Note: the PDK is modified. The flow below ran on ASAP7 with modified .lib files, in which the cells' delays, pin capacitances and power were randomly rescaled. The results are therefore not those of the original ASAP7. The other PDK files (.lef, .gds, wire RC) are unchanged.

$ cat config.mk
export PLATFORM = asap7
export DESIGN_NAME = pc_fetch_sequencer_flat
export DESIGN_NICKNAME = d
export VERILOG_FILES = /design/src/rtl/pc_fetch_sequencer_if.sv /design/src/rtl/pc_fetch_sequencer.sv /design/src/flat_wrapper.sv
export SDC_FILE = /design/constraint.sdc
export NUM_CORES = 1
export LEC_CHECK = 0
export ABC_AREA = 1
export BUFFER_PORTS_ARGS = -buffer_cell BUFx2_ASAP7_75t_R
export CORE_UTILIZATION = 45
export CORNER = TC
export CTS_CLUSTER_SIZE = 40
export DETAILED_ROUTE_END_ITERATION = 8
export GPL_TIMING_DRIVEN = 0
export PLACE_DENSITY = 0.72
export SLEW_MARGIN = 10
export SYNTH_ARGS = -nofsm -noshare
export SYNTH_HDL_FRONTEND = slang
export SYNTH_SLANG_ARGS = --single-unit
export TC_NLDM_LIB_FILES = /design/modified/asap7sc7p5t_AO_RVT_TT_nldm_211120.lib /design/modified/asap7sc7p5t_INVBUF_RVT_TT_nldm_220122.lib /design/modified/asap7sc7p5t_OA_RVT_TT_nldm_211120.lib /design/modified/asap7sc7p5t_SIMPLE_RVT_TT_nldm_211120.lib /design/modified/asap7sc7p5t_SEQ_RVT_TT_nldm_220123.lib
$ cat constraint.sdc
# times in ps, capacitances in fF
create_clock -name clk -period 180 [get_ports clk]
set_input_delay 36 -clock clk [delete_from_list [all_inputs] [get_ports clk]]
set_output_delay 36 -clock clk [all_outputs]
set_load 2 [all_outputs]
$ cat src/rtl/pc_fetch_sequencer_if.sv
// Fetch-sequencer control/address bundle: redirect/hazard requests in,
// registered fetch address and status out.
interface pc_fetch_sequencer_if #(
    parameter int unsigned ADDR_W = 8
);
    logic              stall_i;
    logic              br_taken_i;
    logic [ADDR_W-1:0] br_target_i;
    logic              jmp_i;
    logic [ADDR_W-1:0] jmp_target_i;
    logic              halt_i;
    logic              resume_i;
    logic [ADDR_W-1:0] pc_o;
    logic              fetch_valid_o;
    logic              flush_o;
    logic              wrap_o;
    logic [1:0]        state_o;
    logic [7:0]        redirect_cnt_o;

    modport master (
        output stall_i, br_taken_i, br_target_i, jmp_i, jmp_target_i,
               halt_i, resume_i,
        input  pc_o, fetch_valid_o, flush_o, wrap_o, state_o, redirect_cnt_o
    );

    modport slave (
        input  stall_i, br_taken_i, br_target_i, jmp_i, jmp_target_i,
               halt_i, resume_i,
        output pc_o, fetch_valid_o, flush_o, wrap_o, state_o, redirect_cnt_o
    );
endinterface

$ cat src/rtl/pc_fetch_sequencer.sv
// Fetch-stage PC owner: picks sequential, branch, jump, stall or halt
// next-PC each cycle, flushes IF/ID on redirects and counts them.
module pc_fetch_sequencer #(
    parameter int unsigned       ADDR_W    = 8,
    parameter logic [ADDR_W-1:0] RESET_VEC = '0,
    parameter int unsigned       FLUSH_CYC = 1
) (
    input  logic                  clk,
    input  logic                  rst,
    pc_fetch_sequencer_if.slave   bus
);
    typedef enum logic [1:0] {
        ST_RUN   = 2'd0,
        ST_STALL = 2'd1,
        ST_FLUSH = 2'd2,
        ST_HALT  = 2'd3
    } state_e;

    localparam logic [1:0] FLUSH_LD = 2'(FLUSH_CYC);

    state_e            state_q, state_d;
    logic [ADDR_W-1:0] pc_q, pc_d;
    logic [1:0]        flush_cnt_q, flush_cnt_d;
    logic [7:0]        redirect_cnt_q, redirect_cnt_d;
    logic              fetch_valid_q, fetch_valid_d;
    logic              flush_q, flush_d;
    logic              wrap_q, wrap_d;

    logic              redirect_req;
    logic              do_redirect;
    logic              do_inc;
    logic [ADDR_W-1:0] redirect_tgt;

    assign redirect_req = bus.jmp_i | bus.br_taken_i;
    assign redirect_tgt = bus.jmp_i ? bus.jmp_target_i : bus.br_target_i;

    always_comb begin
        state_d        = state_q;
        pc_d           = pc_q;
        flush_cnt_d    = flush_cnt_q;
        redirect_cnt_d = redirect_cnt_q;
        do_redirect    = 1'b0;
        do_inc         = 1'b0;

        unique case (state_q)
            ST_RUN: begin
                if (redirect_req) begin
                    do_redirect = 1'b1;
                end else if (bus.halt_i) begin
                    state_d = ST_HALT;
                end else if (bus.stall_i) begin
                    state_d = ST_STALL;
                end else begin
                    // First RUN cycle after reset fetches RESET_VEC itself
                    do_inc = fetch_valid_q;
                end
            end
            ST_STALL: begin
                if (redirect_req) begin
                    do_redirect = 1'b1;
                end else if (bus.halt_i) begin
                    state_d = ST_HALT;
                end else if (!bus.stall_i) begin
                    state_d = ST_RUN;
                    do_inc  = 1'b1;
                end
            end
            ST_FLUSH: begin
                if (redirect_req) begin
                    do_redirect = 1'b1;
                end else if (flush_cnt_q <= 2'd1) begin
                    state_d     = ST_RUN;
                    flush_cnt_d = '0;
                end else begin
                    flush_cnt_d = flush_cnt_q - 2'd1;
                end
            end
            ST_HALT: begin
                if (bus.resume_i) begin
                    state_d = ST_RUN;
                    do_inc  = 1'b1;
                end
            end
            default: state_d = ST_RUN;
        endcase

        if (do_redirect) begin
            state_d     = ST_FLUSH;
            pc_d        = redirect_tgt;
            flush_cnt_d = FLUSH_LD;
            if (redirect_cnt_q != 8'hFF) begin
                redirect_cnt_d = redirect_cnt_q + 8'd1;
            end
        end

        if (do_inc) begin
            pc_d = pc_q + 1'b1;
        end

        // Only the sequential path can wrap; a redirect to 0 never does
        wrap_d        = do_inc && (pc_q == '1);
        fetch_valid_d = (state_d == ST_RUN);
        flush_d       = (state_d == ST_FLUSH);
    end

    always_ff @(posedge clk) begin
        if (rst) begin
            state_q        <= ST_RUN;
            pc_q           <= RESET_VEC;
            flush_cnt_q    <= '0;
            redirect_cnt_q <= '0;
            fetch_valid_q  <= 1'b0;
            flush_q        <= 1'b0;
            wrap_q         <= 1'b0;
        end else begin
            state_q        <= state_d;
            pc_q           <= pc_d;
            flush_cnt_q    <= flush_cnt_d;
            redirect_cnt_q <= redirect_cnt_d;
            fetch_valid_q  <= fetch_valid_d;
            flush_q        <= flush_d;
            wrap_q         <= wrap_d;
        end
    end

    assign bus.pc_o           = pc_q;
    assign bus.fetch_valid_o  = fetch_valid_q;
    assign bus.flush_o        = flush_q;
    assign bus.wrap_o         = wrap_q;
    assign bus.state_o        = state_q;
    assign bus.redirect_cnt_o = redirect_cnt_q;
endmodule

$ cat src/flat_wrapper.sv
// flat-port wrapper written by rule: the top's interface ports become plain ports
module pc_fetch_sequencer_flat 
#(
    parameter int unsigned       ADDR_W    = 8,
    parameter logic [ADDR_W-1:0] RESET_VEC = '0,
    parameter int unsigned       FLUSH_CYC = 1
)
  (clk, rst, bus_stall_i, bus_br_taken_i, bus_br_target_i, bus_jmp_i, bus_jmp_target_i, bus_halt_i, bus_resume_i, bus_pc_o, bus_fetch_valid_o, bus_flush_o, bus_wrap_o, bus_state_o, bus_redirect_cnt_o);
  pc_fetch_sequencer_if #(.ADDR_W(ADDR_W)) bus_i ();
  input  logic clk;
  input  logic rst;
  input wire logic [$bits(bus_i.stall_i)-1:0] bus_stall_i;
  input wire logic [$bits(bus_i.br_taken_i)-1:0] bus_br_taken_i;
  input wire logic [$bits(bus_i.br_target_i)-1:0] bus_br_target_i;
  input wire logic [$bits(bus_i.jmp_i)-1:0] bus_jmp_i;
  input wire logic [$bits(bus_i.jmp_target_i)-1:0] bus_jmp_target_i;
  input wire logic [$bits(bus_i.halt_i)-1:0] bus_halt_i;
  input wire logic [$bits(bus_i.resume_i)-1:0] bus_resume_i;
  output wire logic [$bits(bus_i.pc_o)-1:0] bus_pc_o;
  output wire logic [$bits(bus_i.fetch_valid_o)-1:0] bus_fetch_valid_o;
  output wire logic [$bits(bus_i.flush_o)-1:0] bus_flush_o;
  output wire logic [$bits(bus_i.wrap_o)-1:0] bus_wrap_o;
  output wire logic [$bits(bus_i.state_o)-1:0] bus_state_o;
  output wire logic [$bits(bus_i.redirect_cnt_o)-1:0] bus_redirect_cnt_o;
  assign bus_i.stall_i = bus_stall_i;
  assign bus_i.br_taken_i = bus_br_taken_i;
  assign bus_i.br_target_i = bus_br_target_i;
  assign bus_i.jmp_i = bus_jmp_i;
  assign bus_i.jmp_target_i = bus_jmp_target_i;
  assign bus_i.halt_i = bus_halt_i;
  assign bus_i.resume_i = bus_resume_i;
  assign bus_pc_o = bus_i.pc_o;
  assign bus_fetch_valid_o = bus_i.fetch_valid_o;
  assign bus_flush_o = bus_i.flush_o;
  assign bus_wrap_o = bus_i.wrap_o;
  assign bus_state_o = bus_i.state_o;
  assign bus_redirect_cnt_o = bus_i.redirect_cnt_o;
  pc_fetch_sequencer #(.ADDR_W(ADDR_W), .RESET_VEC(RESET_VEC), .FLUSH_CYC(FLUSH_CYC)) u_core (.clk(clk), .rst(rst), .bus(bus_i));
endmodule
$ cat asap7_excerpts/config.mk
# Some lines of asap7/config.mk
# The design's config.mk overrides what is set with ?=.
export DONT_USE_CELLS          = *x1p*_ASAP7* *xp*_ASAP7*
export DONT_USE_CELLS          += SDF* ICG*
export IO_PLACER_H             ?= M4
export IO_PLACER_V             ?= M5
export PLACE_DENSITY ?= 0.60
export MIN_ROUTING_LAYER       ?= M2
export MIN_CLK_ROUTING_LAYER   ?= M4
export MAX_ROUTING_LAYER       ?= M7
$ cat asap7_excerpts/tech.lef
# Some lines of asap7/lef/asap7_tech_1x_201209.lef
LAYER M1
  TYPE ROUTING ;
  DIRECTION VERTICAL ;
  PITCH 0.036 ;
  WIDTH 0.018 ;
END M1
LAYER M2
  TYPE ROUTING ;
  DIRECTION HORIZONTAL ;
  WIDTH 0.018 ;
  PITCH 0.045 0.036 ;
END M2
LAYER M3
  TYPE ROUTING ;
  DIRECTION VERTICAL ;
  PITCH 0.036 ;
  WIDTH 0.018 ;
END M3
LAYER M4
  TYPE ROUTING ;
  DIRECTION HORIZONTAL ;
  PITCH 0.048 ;
  WIDTH 0.024 ;
END M4
LAYER M5
  TYPE ROUTING ;
  DIRECTION VERTICAL ;
  PITCH 0.048 ;
  WIDTH 0.024 ;
END M5
LAYER M6
  TYPE ROUTING ;
  DIRECTION HORIZONTAL ;
  PITCH 0.064 ;
  WIDTH 0.032 ;
END M6
LAYER M7
  TYPE ROUTING ;
  DIRECTION VERTICAL ;
  PITCH 0.064 ;
  WIDTH 0.032 ;
  TYPE ROUTING ;
  DIRECTION VERTICAL ;
END M7
# Some lines of asap7/lef/asap7sc7p5t_28_R_1x_220121a.lef
SITE asap7sc7p5t
  CLASS CORE ;
  SIZE 0.054 BY 0.270 ;
END asap7sc7p5t
$ cat asap7_excerpts/setRC.tcl
# Some lines of asap7/setRC.tcl
# kohm/um and fF/um, for estimates until the routed wires are extracted.
set_layer_rc -layer M2 -resistance 4.62311E-02 -capacitance 1.84542E-01
set_layer_rc -layer M3 -resistance 3.63251E-02 -capacitance 1.53955E-01
set_layer_rc -layer M4 -resistance 2.03083E-02 -capacitance 1.89434E-01
set_layer_rc -layer M5 -resistance 1.93005E-02 -capacitance 1.71593E-01
set_layer_rc -layer M6 -resistance 1.18619E-02 -capacitance 1.76146E-01
set_layer_rc -layer M7 -resistance 1.25311E-02 -capacitance 1.47030E-01
set_wire_rc -signal -resistance 3.23151E-02 -capacitance 1.73323E-01
set_wire_rc -clock -resistance 5.13971E-02 -capacitance 1.44549E-01
$ cat asap7_excerpts/modified/cells.lib
/* modified .lib (not the original values) */
/* An excerpt, not the whole library; the values are the modified ones that the flow read. Cells:
   for some kinds of gate, the type with the most total area after synthesis. Some cells of the
   worst setup path after synthesis are included. Some of that path's arcs have their delay table,
   with only the index points near the path's slews and loads. Where several tables fit an arc's
   edges, the slowest sets its delay; tables that set no delay on this path are left out. Further
   tables are examples, with their first few index points only. All files have the units and
   conditions of the first. Other cells, attributes and tables are omitted. */
/* /design/modified/asap7sc7p5t_AO_RVT_TT_nldm_211120.lib (modified) */
library (asap7sc7p5t_AO_RVT_TT_nldm_211120) {
  delay_model : table_lookup;
  capacitive_load_unit (1,ff);
  leakage_power_unit : "1pW";
  time_unit : "1ps";
  voltage_unit : "1V";
  nom_voltage : 0.7;
  lu_table_template (delay_template_7x7_x1) {
    variable_1 : input_net_transition;
    variable_2 : total_output_net_capacitance;
  }
  power_lut_template (power_template_7x7_x1) {
    variable_1 : input_transition_time;
    variable_2 : total_output_net_capacitance;
  }
  cell (AOI21x1_ASAP7_75t_R) {
    area : 0.11664;
    leakage_power () {
      value : 167.586;
    }
    pin (Y) {
      direction : output;
      function : "(!A1 * !B) + (!A2 * !B)";
      timing () {
        related_pin : "B";
        timing_sense : negative_unate;
        timing_type : combinational;
        when : "(A1 * !A2)";
        cell_rise (delay_template_7x7_x1) {
          index_1 ("5, 10, 20");
          index_2 ("0.72, 1.44");
          values ( \
            "11.7148, 15.0135", \
            "13.3997, 16.7582", \
            "16.9639, 20.4323" \
          );
        }
      }
      internal_power () {
        related_pin : "B";
        when : "(!A1 * !A2)";
        rise_power (power_template_7x7_x1) {
          index_1 ("5, 10, 20");
          index_2 ("0.36, 0.72");
          values ( \
            "0.175023, 0.177747", \
            "0.171059, 0.174446", \
            "0.170878, 0.170836" \
          );
        }
      }
    }
    pin (A1) {
      direction : input;
      capacitance : 0.890016;
      rise_capacitance : 0.879064;
      fall_capacitance : 0.890016;
    }
    pin (A2) {
      direction : input;
      capacitance : 0.770631;
      rise_capacitance : 0.770631;
      fall_capacitance : 0.769972;
    }
    pin (B) {
      direction : input;
      capacitance : 0.907496;
      rise_capacitance : 0.907496;
      fall_capacitance : 0.90592;
    }
  }
}
/* /design/modified/asap7sc7p5t_INVBUF_RVT_TT_nldm_220122.lib (modified) */
library (asap7sc7p5t_INVBUF_RVT_TT_nldm_211120) {
  lu_table_template (delay_template_7x7_x1) {
    variable_1 : input_net_transition;
    variable_2 : total_output_net_capacitance;
  }
  cell (BUFx6f_ASAP7_75t_R) {
    area : 0.1458;
    leakage_power () {
      value : 974.067;
    }
    pin (Y) {
      direction : output;
      function : "A";
      timing () {
        related_pin : "A";
        timing_sense : positive_unate;
        timing_type : combinational;
        cell_rise (delay_template_7x7_x1) {
          index_1 ("20, 40, 80");
          index_2 ("5.76, 11.52");
          values ( \
            "27.8866, 33.2301", \
            "34.2603, 39.6625", \
            "42.9712, 48.4674" \
          );
        }
      }
    }
    pin (A) {
      direction : input;
      capacitance : 1.2991;
      rise_capacitance : 1.29783;
      fall_capacitance : 1.2991;
    }
  }
  cell (INVx1_ASAP7_75t_R) {
    area : 0.04374;
    leakage_power () {
      value : 72.6455;
    }
    pin (Y) {
      direction : output;
      function : "!A";
    }
    pin (A) {
      direction : input;
      capacitance : 0.632327;
      rise_capacitance : 0.632327;
      fall_capacitance : 0.63204;
    }
  }
  cell (INVx2_ASAP7_75t_R) {
    area : 0.05832;
    pin (Y) {
      direction : output;
      function : "!A";
      timing () {
        related_pin : "A";
        timing_sense : negative_unate;
        timing_type : combinational;
        cell_fall (delay_template_7x7_x1) {
          index_1 ("40, 80");
          index_2 ("2.88, 5.76, 11.52");
          values ( \
            "13.3015, 18.6583, 26.7676", \
            "17.6377, 25.1332, 36.0129" \
          );
        }
      }
    }
    pin (A) {
      direction : input;
      capacitance : 1.21667;
      rise_capacitance : 1.21667;
      fall_capacitance : 1.21544;
    }
  }
}
/* /design/modified/asap7sc7p5t_OA_RVT_TT_nldm_211120.lib (modified) */
library (asap7sc7p5t_OA_RVT_TT_nldm_211120) {
  lu_table_template (delay_template_7x7_x1) {
    variable_1 : input_net_transition;
    variable_2 : total_output_net_capacitance;
  }
  cell (OAI21x1_ASAP7_75t_R) {
    area : 0.11664;
    leakage_power () {
      value : 196.119;
    }
    pin (Y) {
      direction : output;
      function : "(!A1 * !A2) + (!B)";
      timing () {
        related_pin : "A1";
        timing_sense : negative_unate;
        timing_type : combinational;
        cell_rise (delay_template_7x7_x1) {
          index_1 ("5, 10, 20");
          index_2 ("0.72, 1.44, 2.88");
          values ( \
            "13.3278, 17.004, 24.3", \
            "15.2847, 18.9978, 26.3399", \
            "19.3438, 23.2497, 30.6172" \
          );
        }
      }
    }
    pin (A1) {
      direction : input;
      capacitance : 1.02341;
      rise_capacitance : 1.02341;
      fall_capacitance : 1.00929;
    }
    pin (A2) {
      direction : input;
      capacitance : 0.876297;
      rise_capacitance : 0.876297;
      fall_capacitance : 0.876228;
    }
    pin (B) {
      direction : input;
      capacitance : 1.15063;
      rise_capacitance : 1.14867;
      fall_capacitance : 1.15063;
    }
  }
}
/* /design/modified/asap7sc7p5t_SIMPLE_RVT_TT_nldm_211120.lib (modified) */
library (asap7sc7p5t_SIMPLE_RVT_TT_nldm_211120) {
  lu_table_template (delay_template_7x7_x1) {
    variable_1 : input_net_transition;
    variable_2 : total_output_net_capacitance;
  }
  power_lut_template (power_template_7x7_x1) {
    variable_1 : input_transition_time;
    variable_2 : total_output_net_capacitance;
  }
  cell (AND2x2_ASAP7_75t_R) {
    area : 0.08748;
    leakage_power () {
      value : 383.452;
    }
    pin (Y) {
      direction : output;
      function : "(A * B)";
      timing () {
        related_pin : "B";
        timing_sense : positive_unate;
        timing_type : combinational;
        cell_rise (delay_template_7x7_x1) {
          index_1 ("5, 10");
          index_2 ("1.44, 2.88");
          values ( \
            "16.0915, 19.0898", \
            "17.4649, 20.4573" \
          );
        }
      }
    }
    pin (A) {
      direction : input;
      capacitance : 0.420494;
      rise_capacitance : 0.420494;
      fall_capacitance : 0.40899;
    }
    pin (B) {
      direction : input;
      capacitance : 0.4579;
      rise_capacitance : 0.457642;
      fall_capacitance : 0.4579;
    }
  }
  cell (NAND2x1_ASAP7_75t_R) {
    area : 0.08748;
    leakage_power () {
      value : 163.312;
    }
    pin (Y) {
      direction : output;
      function : "(!A) + (!B)";
      internal_power () {
        related_pin : "B";
        rise_power (power_template_7x7_x1) {
          index_1 ("5, 10, 20");
          index_2 ("0.72, 1.44, 2.88");
          values ( \
            "0.164811, 0.171367, 0.176677", \
            "0.158327, 0.163464, 0.169405", \
            "0.151913, 0.155821, 0.161741" \
          );
        }
      }
    }
    pin (A) {
      direction : input;
      capacitance : 0.92087;
      rise_capacitance : 0.92087;
      fall_capacitance : 0.887193;
    }
    pin (B) {
      direction : input;
      capacitance : 0.921008;
      rise_capacitance : 0.919624;
      fall_capacitance : 0.921008;
    }
  }
  cell (NAND2x2_ASAP7_75t_R) {
    area : 0.1458;
    pin (Y) {
      direction : output;
      function : "(!A) + (!B)";
      timing () {
        related_pin : "B";
        timing_sense : negative_unate;
        timing_type : combinational;
        cell_fall (delay_template_7x7_x1) {
          index_1 ("10, 20, 40");
          index_2 ("1.44, 2.88, 5.76, 11.52");
          values ( \
            "6.62412, 8.37536, 11.7457, 18.3683", \
            "8.29336, 10.6197, 14.305, 20.8645", \
            "10.4334, 13.653, 18.6704, 26.3422" \
          );
        }
      }
    }
    pin (A) {
      direction : input;
      capacitance : 1.78751;
      rise_capacitance : 1.78751;
      fall_capacitance : 1.71821;
    }
    pin (B) {
      direction : input;
      capacitance : 1.89675;
      rise_capacitance : 1.89547;
      fall_capacitance : 1.89675;
    }
  }
  cell (NOR2x1_ASAP7_75t_R) {
    area : 0.08748;
    leakage_power () {
      value : 122.274;
    }
    pin (Y) {
      direction : output;
      function : "(!A * !B)";
      timing () {
        related_pin : "A";
        timing_sense : negative_unate;
        timing_type : combinational;
        cell_rise (delay_template_7x7_x1) {
          index_1 ("5, 10");
          index_2 ("0.72, 1.44");
          values ( \
            "10.4457, 13.6034", \
            "12.138, 15.3206" \
          );
        }
      }
    }
    pin (A) {
      direction : input;
      capacitance : 0.801088;
      rise_capacitance : 0.770994;
      fall_capacitance : 0.801088;
    }
    pin (B) {
      direction : input;
      capacitance : 0.813744;
      rise_capacitance : 0.813744;
      fall_capacitance : 0.811768;
    }
  }
  cell (OR3x1_ASAP7_75t_R) {
    area : 0.08748;
    leakage_power () {
      value : 119.532;
    }
    pin (Y) {
      direction : output;
      function : "(A) + (B) + (C)";
      timing () {
        related_pin : "A";
        timing_sense : positive_unate;
        timing_type : combinational;
        cell_rise (delay_template_7x7_x1) {
          index_1 ("5, 10, 20");
          index_2 ("0.72, 1.44");
          values ( \
            "13.5708, 16.6923", \
            "15.28, 18.3956", \
            "18.2125, 21.3356" \
          );
        }
      }
    }
    pin (A) {
      direction : input;
      capacitance : 0.632915;
      rise_capacitance : 0.632915;
      fall_capacitance : 0.630671;
    }
    pin (B) {
      direction : input;
      capacitance : 0.591776;
      rise_capacitance : 0.579665;
      fall_capacitance : 0.591776;
    }
    pin (C) {
      direction : input;
      capacitance : 0.592082;
      rise_capacitance : 0.578841;
      fall_capacitance : 0.592082;
    }
  }
  cell (XOR2x2_ASAP7_75t_R) {
    area : 0.16038;
    leakage_power () {
      value : 294.333;
    }
    pin (Y) {
      direction : output;
      function : "(A * !B) + (!A * B)";
      timing () {
        related_pin : "A";
        timing_sense : positive_unate;
        timing_type : combinational;
        when : "!B";
        cell_rise (delay_template_7x7_x1) {
          index_1 ("5, 10");
          index_2 ("1.44, 2.88");
          values ( \
            "22.1734, 25.9339", \
            "23.3346, 27.0925" \
          );
        }
      }
    }
    pin (A) {
      direction : input;
      capacitance : 0.672211;
      rise_capacitance : 0.612577;
      fall_capacitance : 0.672211;
    }
    pin (B) {
      direction : input;
      capacitance : 0.709583;
      rise_capacitance : 0.709583;
      fall_capacitance : 0.703966;
    }
  }
}
/* /design/modified/asap7sc7p5t_SEQ_RVT_TT_nldm_220123.lib (modified) */
library (asap7sc7p5t_SEQ_RVT_TT_nldm_220123) {
  lu_table_template (delay_template_7x7) {
    variable_1 : input_net_transition;
    variable_2 : total_output_net_capacitance;
  }
  power_lut_template (passive_power_template_7x1) {
    variable_1 : input_transition_time;
  }
  cell (DFFHQNx1_ASAP7_75t_R) {
    area : 0.2916;
    leakage_power () {
      value : 445.69;
    }
    pin (QN) {
      direction : output;
      function : "IQN";
      timing () {
        related_pin : "CLK";
        timing_sense : non_unate;
        timing_type : rising_edge;
        cell_rise (delay_template_7x7) {
          index_1 ("5, 10");
          index_2 ("5.76, 11.52, 23.04");
          values ( \
            "52.5618, 69.5788, 102.448", \
            "53.8082, 70.8252, 103.692" \
          );
        }
      }
    }
    pin (CLK) {
      direction : input;
      capacitance : 0.450999;
      rise_capacitance : 0.450744;
      fall_capacitance : 0.450999;
      internal_power () {
        when : "(!D * !QN)";
        fall_power (passive_power_template_7x1) {
          index_1 ("5, 10, 20");
          values ( \
            "0.31561, 0.313723, 0.310478" \
          );
        }
      }
    }
    pin (D) {
      direction : input;
      capacitance : 0.530881;
      rise_capacitance : 0.530881;
      fall_capacitance : 0.527921;
    }
    ff (IQN,IQNN) {
      clocked_on : "CLK";
      next_state : "!D";
    }
  }
}
The following results are with the modified .lib, not the original.
---- After elaboration in Yosys (flattened, before gate mapping) ----
Cells that the tools add are included.
storage, ports and cells
  logic and storage cells ................. 59
  input port bits ......................... 23
  bits in registers ....................... 23
  latch bits .............................. 0
  memories ................................ 0
  bits in writable memories ............... 0
  ROM bits ................................ 0
cells by class
  $add $sub $neg .......................... 3
  reduce and logical (&&, ||, !) cells .... 10
  equality and inequality tests ........... 7
  order comparisons ....................... 1
  multiply operators ...................... 0
  bitwise logic cells ..................... 2
  multiplexer cells ....................... 28
  shift operators ......................... 0
  divide/modulo/power cells ............... 0
operator list
  cell                   number
  $mux W8                3
  $mux W2                11
  $add A8 B1 Y8 const B  2
  $mux W1                12
  $eq A8 B8 Y1 const B   1
  $ne A8 B8 Y1 const B   1
  $pmux W2 S4            1
  $eq A2 B2 Y1 const B   3
  $reduce_and A2 Y1      3
  $logic_not A2 Y1       2
  $reduce_bool A2 Y1     2
  $pmux W1 S3            1
  $reduce_or A3 Y1       1
  $eq A2 B1 Y1 const B   1
  $le A2 B1 Y1 const B   1
  $ne A2 B2 Y1 const B   1
  $reduce_or A2 Y1       1
  $sub A2 B1 Y2 const B  1
  $logic_and A1 B1 Y1    1
  $not A1 Y1             1
  $or A1 B1 Y1           1

---- Longest topological paths before layout ----
  depth in word-level cells ............... 6
  mapped depth ............................ 10
  gate-level depth less buffers ........... 9

---- Worst setup path after synthesis ----
No wires, ideal clock.
  path kind ............................... reg2reg
  start point ............................. register u_core.state_q[1], in the netlist u_core.bus.state_o[1]
  end point ............................... register u_core.pc_q[4], in the netlist u_core.bus.pc_o[4]
  setup slack ............................. -28.3 ps
  data required time ...................... 169.8 ps
  path buffers ............................ 1
  arrival ................................. 198.1 ps
  stages on the path, launching flop included .. 11
  cell sequence ........................... DFFHQNx1 -> INVx2 -> NAND3x1 -> INVx1 -> AOI21x1 -> BUFx6f -> NAND2x2 -> INVx3 -> NAND2x1 -> NAND2x1 -> AND2x2
between the ends
  word-level cells in the longest chain between the ends .. 4
  elaborated cells on any way between the ends .. 9
  those cells by class .................... eq/ne (3); mux (3); reduce/logical (3)
ends and longest elaborated chain
  element                                     line                       source
  start, declared                             pc_fetch_sequencer.sv:21   state_e state_q, state_d;
  start signal, assigned                      pc_fetch_sequencer.sv:116  state_q <= state_d;
  $eq A2 B1 Y1, or another cell as far along  pc_fetch_sequencer.sv:45   unique case (state_q)
  $reduce_or A3 Y1 (no source line)           -
  $mux W1                                     -
  $reduce_bool A2 Y1 (no source line)         -
  end signal, assigned                        pc_fetch_sequencer.sv:117  pc_q <= pc_d;
  end, declared                               pc_fetch_sequencer.sv:22   logic [ADDR_W-1:0] pc_q, pc_d;
Parallel ways exist; a longest one is shown, timed or not.
A chain may end at the register's enable or synchronous reset.

---- Worst setup path in the final report ----
  start point ............................. register u_core.state_q[1], in the netlist u_core.bus.state_o[1]
  end point ............................... register u_core.pc_q[1], in the netlist u_core.bus.pc_o[1]
The elaborated chain is that of the path after synthesis.

---- Use of the excerpt's cells after synthesis ----
cells by type
  cell              number  area (um2)
  DFFHQNx1          23      6.707
  NAND2x1           46      4.024
  AOI21x1           17      1.983
  INVx1             38      1.662
  NOR2x1            15      1.312
  XOR2x2            7       1.123
  AND2x2            11      0.962
  OAI21x1           6       0.700
  BUFx6f            2       0.292
  INVx2             3       0.175
  OR3x1             2       0.175
  NAND2x2           1       0.146
  other types (13)  43      5.380
  all cells         214     24.640

---- Cell delays on the worst setup path before layout ----
No wires, ideal clock.
start of the path
  path kind ............................... reg2reg
  launch clock arrival .................... 0.0 ps
arcs
  cell      pins     edges       input transition (ps)  fanout  load capacitance (fF)  cell delay (ps)
  DFFHQNx1  CLK->QN  rise->rise  0.0                    6       5.79                   51.4
  INVx2     A->Y     rise->fall  43.9                   3       3.72                   15.3
  NAND3x1   A->Y     fall->rise  17.1                   2       1.78                   14.7
  INVx1     A->Y     rise->fall  22.6                   1       0.91                   8.8
  AOI21x1   B->Y     fall->rise  9.2                    1       1.30                   15.8
  BUFx6f    A->Y     rise->rise  21.3                   10      10.76                  32.9
  NAND2x2   B->Y     rise->fall  25.4                   4       5.10                   14.6
  INVx3     A->Y     fall->rise  19.0                   6       5.51                   12.6
  NAND2x1   B->Y     rise->fall  15.6                   1       0.89                   7.9
  NAND2x1   A->Y     fall->rise  9.7                    1       0.46                   8.7
  AND2x2    B->Y     rise->rise  9.1                    1       0.53                   15.3
end of the path
  arrival ................................. 198.1 ps
  data required time ...................... 169.8 ps
  setup slack ............................. -28.3 ps

The following results are with the modified .lib, not the original.
==> impl_metrics.toml <==
[status]
status = "complete, but fails checks"
violations = "negative setup slack"

[drt]
drt_iter0_markers = 5
vias = 1915
vias_per_cell = 5.46
drc = 0
drtAntennaViolNets = 0
drt_wl_total_microns = 496
drt-pass1-iter-count = 2
routedWlPerCell_microns = 1.41

[floorplanning]
dieWidth_microns = 9.40
start_util_pct = 46.0
die-area_sq_um = 88.3
fp-row-count = 27
ios = 44
core_sq_um = 53.5
die_y_microns = 9.40

[final_layout]
area_growth_pct = 43.1
fill_cells = 292
fin_nets = 321
fin_area_sq_um = 35.3
n_antenna_cell = 0
post_route_cells_drive_above_1_share_pct = 47.1

[sta]
hold_violations = 0
setup_slack_ps = -30.2
max_freq_ghz = 4.76
rsz0062_at_grt = "yes"
tightestPinTransition_ps = 70.9
hold-worst-slack_ps = 7.26
relSlewSlack_pct = 77.9
finClkSkew_ps = 4.68
tns_ps = -472
setup_viol = 28
fin_crit_ps = 210
drv_slew = 0
fin_crit_sh_pct = 117

[placement]
dp_hpwl_microns = 348
place_area_sq_um = 29.6
gp_congestion = 0.501
io_buffers = 43

[setup_path]
crit_fanout = 5
crit_path_start = "u_core.bus.state_o[1]"
worstSetupStartpointType = "flip-flop"
reg2reg_from = "u_core.bus.state_o[1]"
critPathArrivalTime_ps = 264
critPathKind = "flip-flop to flip-flop"
required_ps = 234
cp-end-kind = "flip-flop"
rr_worst_depth = 6

[min_path]
hold_path_class = "input port to flip-flop"
min_path_cells = 3
hold_start = "rst"

[power]
powerDensity_nw_per_um2 = 7540
power_leakage_nw = 71.6
fin_total_pwr_uw = 266
max-vdd-ir-drop_v = 0.00262

[synthesis]
synth_ff_type = "DFFHQNx1"
synth_seq_cells = 23
syn_inst = 214
async_flop_share_pct = 0
yosys.area_share.simple_pct = 42.4
ys_types = 25
ys_seq_area_share_pct = 27.2
synth_compound_area_share_pct = 14.7
ys.warnings.count = 1
synth_comb_area_leader = "simple AND/OR/NAND/NOR gates"
syn-num-nets = 237
synth_xor_area_share_pct = 4.56
synthAdderAreaFrac_pct = 0
syn_area_per_cell_sq_um = 0.115
syn_area_sq_um = 24.6

[clocking]
cts_buffers = 3
cts-root-buf = "BUFx2"
cts_tree = "built"
clk_latency_ps = 62
cts.sinks = 23
htree_levels = 1
cts.reportedPaths.clkPinSlew_ps = 49
clock_path_buffers = 2
cts_hold_buf = 0

[grt]
first_global_vias = 1966
grt_max_degree = 14
grt_usage_pct = 7.42
grt_first_pass_wirelength_microns = 831
grt-ovfl-total = 0

[job]
maxCapViolCount = 0
through the flow:
stage	instances	util (%)	setup WS (ps)
5_1_grt	351	65.9	-36.2
4_1_cts	346	64.6	-29.1
2_1_floorplan	214	-	-22.4
6_report	351	65.9	-30.2
3_3_place_gp	311	55.2	-60.6
3_5_place_dp	311	55.2	-62.3
cells in the final DEF (no fill, tap or decap), drive strengths merged, types with 2 or more instances in the layout:
| cell type | count |
|---|---|
| BUF | 89 |
| NAND2 | 47 |
| INV | 42 |
| DFFHQN | 23 |
| NOR2 | 19 |
| AOI21 | 17 |
| NAND3 | 15 |
| AND2 | 11 |
| AO21 | 8 |
| XOR2 | 7 |
| OAI21 | 6 |
| AND3 | 5 |
| AND4 | 2 |
| OR3 | 2 |
cells by family after synthesis:
| group | count (synthesis) |
|---|---|
| xor gates and xnor gates | 7 |
| AOI/OAI and AO/OA | 33 |
| buffers and inverters | 48 |
| and+or+nand+nor | 103 |
| DFF | 23 |
flip-flops by register name (all words and copies together), names as in the netlist:
signal and cells:
u_core.bus.state_o 2, u_core.flush_cnt_q 2, u_core.bus.redirect_cnt_o 8, u_core.bus.wrap_o 1, u_core.bus.fetch_valid_o 1, u_core.bus.pc_o 8, u_core.bus.flush_o 1
routing by layer:
metal	GRT usage (%)	up-vias	share of wire [%]	routed length [microns]
M1	-	820	-	-
M2	15.2	987	37	185
M3	15.3	84	50	248
M4	2.38	24	7.9	39
M5	3.02	0	4.4	22
M6	0	0	0	0
M7	0	-	0	0
worst max-delay path, stage by stage, from the launching register on:
cell and delay [ps]:
DFFHQNx2 61, NOR2x2 19, NOR2x2 24, BUFx4 48
NAND2x1 12, AND3x1 20, AND2x2 16
area by class of cell:
| cell class | count | area [sq um] | area share [%] |
|---|---|---|---|
| Buffer | 6 | 1.01 | 2.85 |
| Tap cell | 54 | 1.57 | 4.46 |
| Multi-Input combinational cell | 143 | 15.8 | 44.9 |
| Inverter | 42 | 2.14 | 6.08 |
| Sequential cell | 23 | 6.72 | 19.1 |
| Timing Repair Buffer | 79 | 7.57 | 21.5 |
| Clock buffer | 4 | 0.423 | 1.20 |
path summary, 6_finish.rpt:
path	end	slack [ps]
worst max-delay path	u_core.bus.pc_o[1]	-30
worst min-delay path	u_core.bus.pc_o[4]	7
worst max register to register	u_core.bus.pc_o[1]	-30
worst min register to register	u_core.flush_cnt_q[1]	45
synthesized netlist by cell type, types with 2 or more instances:
| cell type | n | area, sq um |
|---|---|---|
| BUFx2 | 2 | 0.146 |
| DFFHQNx1 | 23 | 6.71 |
| AOI21x1 | 17 | 1.98 |
| AO21x1 | 8 | 0.700 |
| OAI21x1 | 6 | 0.700 |
| OR3x1 | 2 | 0.175 |
| AND4x1 | 2 | 0.204 |
| AND2x2 | 11 | 0.962 |
| NOR2x1 | 15 | 1.31 |
| NAND3x1 | 15 | 2.41 |
| XOR2x2 | 7 | 1.12 |
| INVx1 | 38 | 1.66 |
| BUFx6f | 2 | 0.292 |
| INVx2 | 3 | 0.175 |
| NAND2x1 | 46 | 4.02 |
| AND3x1 | 5 | 0.437 |
| NOR2x2 | 4 | 0.583 |
power by group:
part / internal, mW / switching, mW / total (mW)
Combinational: 0.0442 / 0.0583 / 0.103
Clock: 0.0215 / 0.0464 / 0.0679
Sequential: 0.0879 / 0.00746 / 0.0953
repair_timing:
action                                  in CTS  in global routing
pin swaps                                    7                  9
gates resized for setup                     57                  7
cloned                                       1                  1
endpoints found under the setup margin      38                 41
setup buffers                               30                  4
Power figures use the tool's default switching activity.
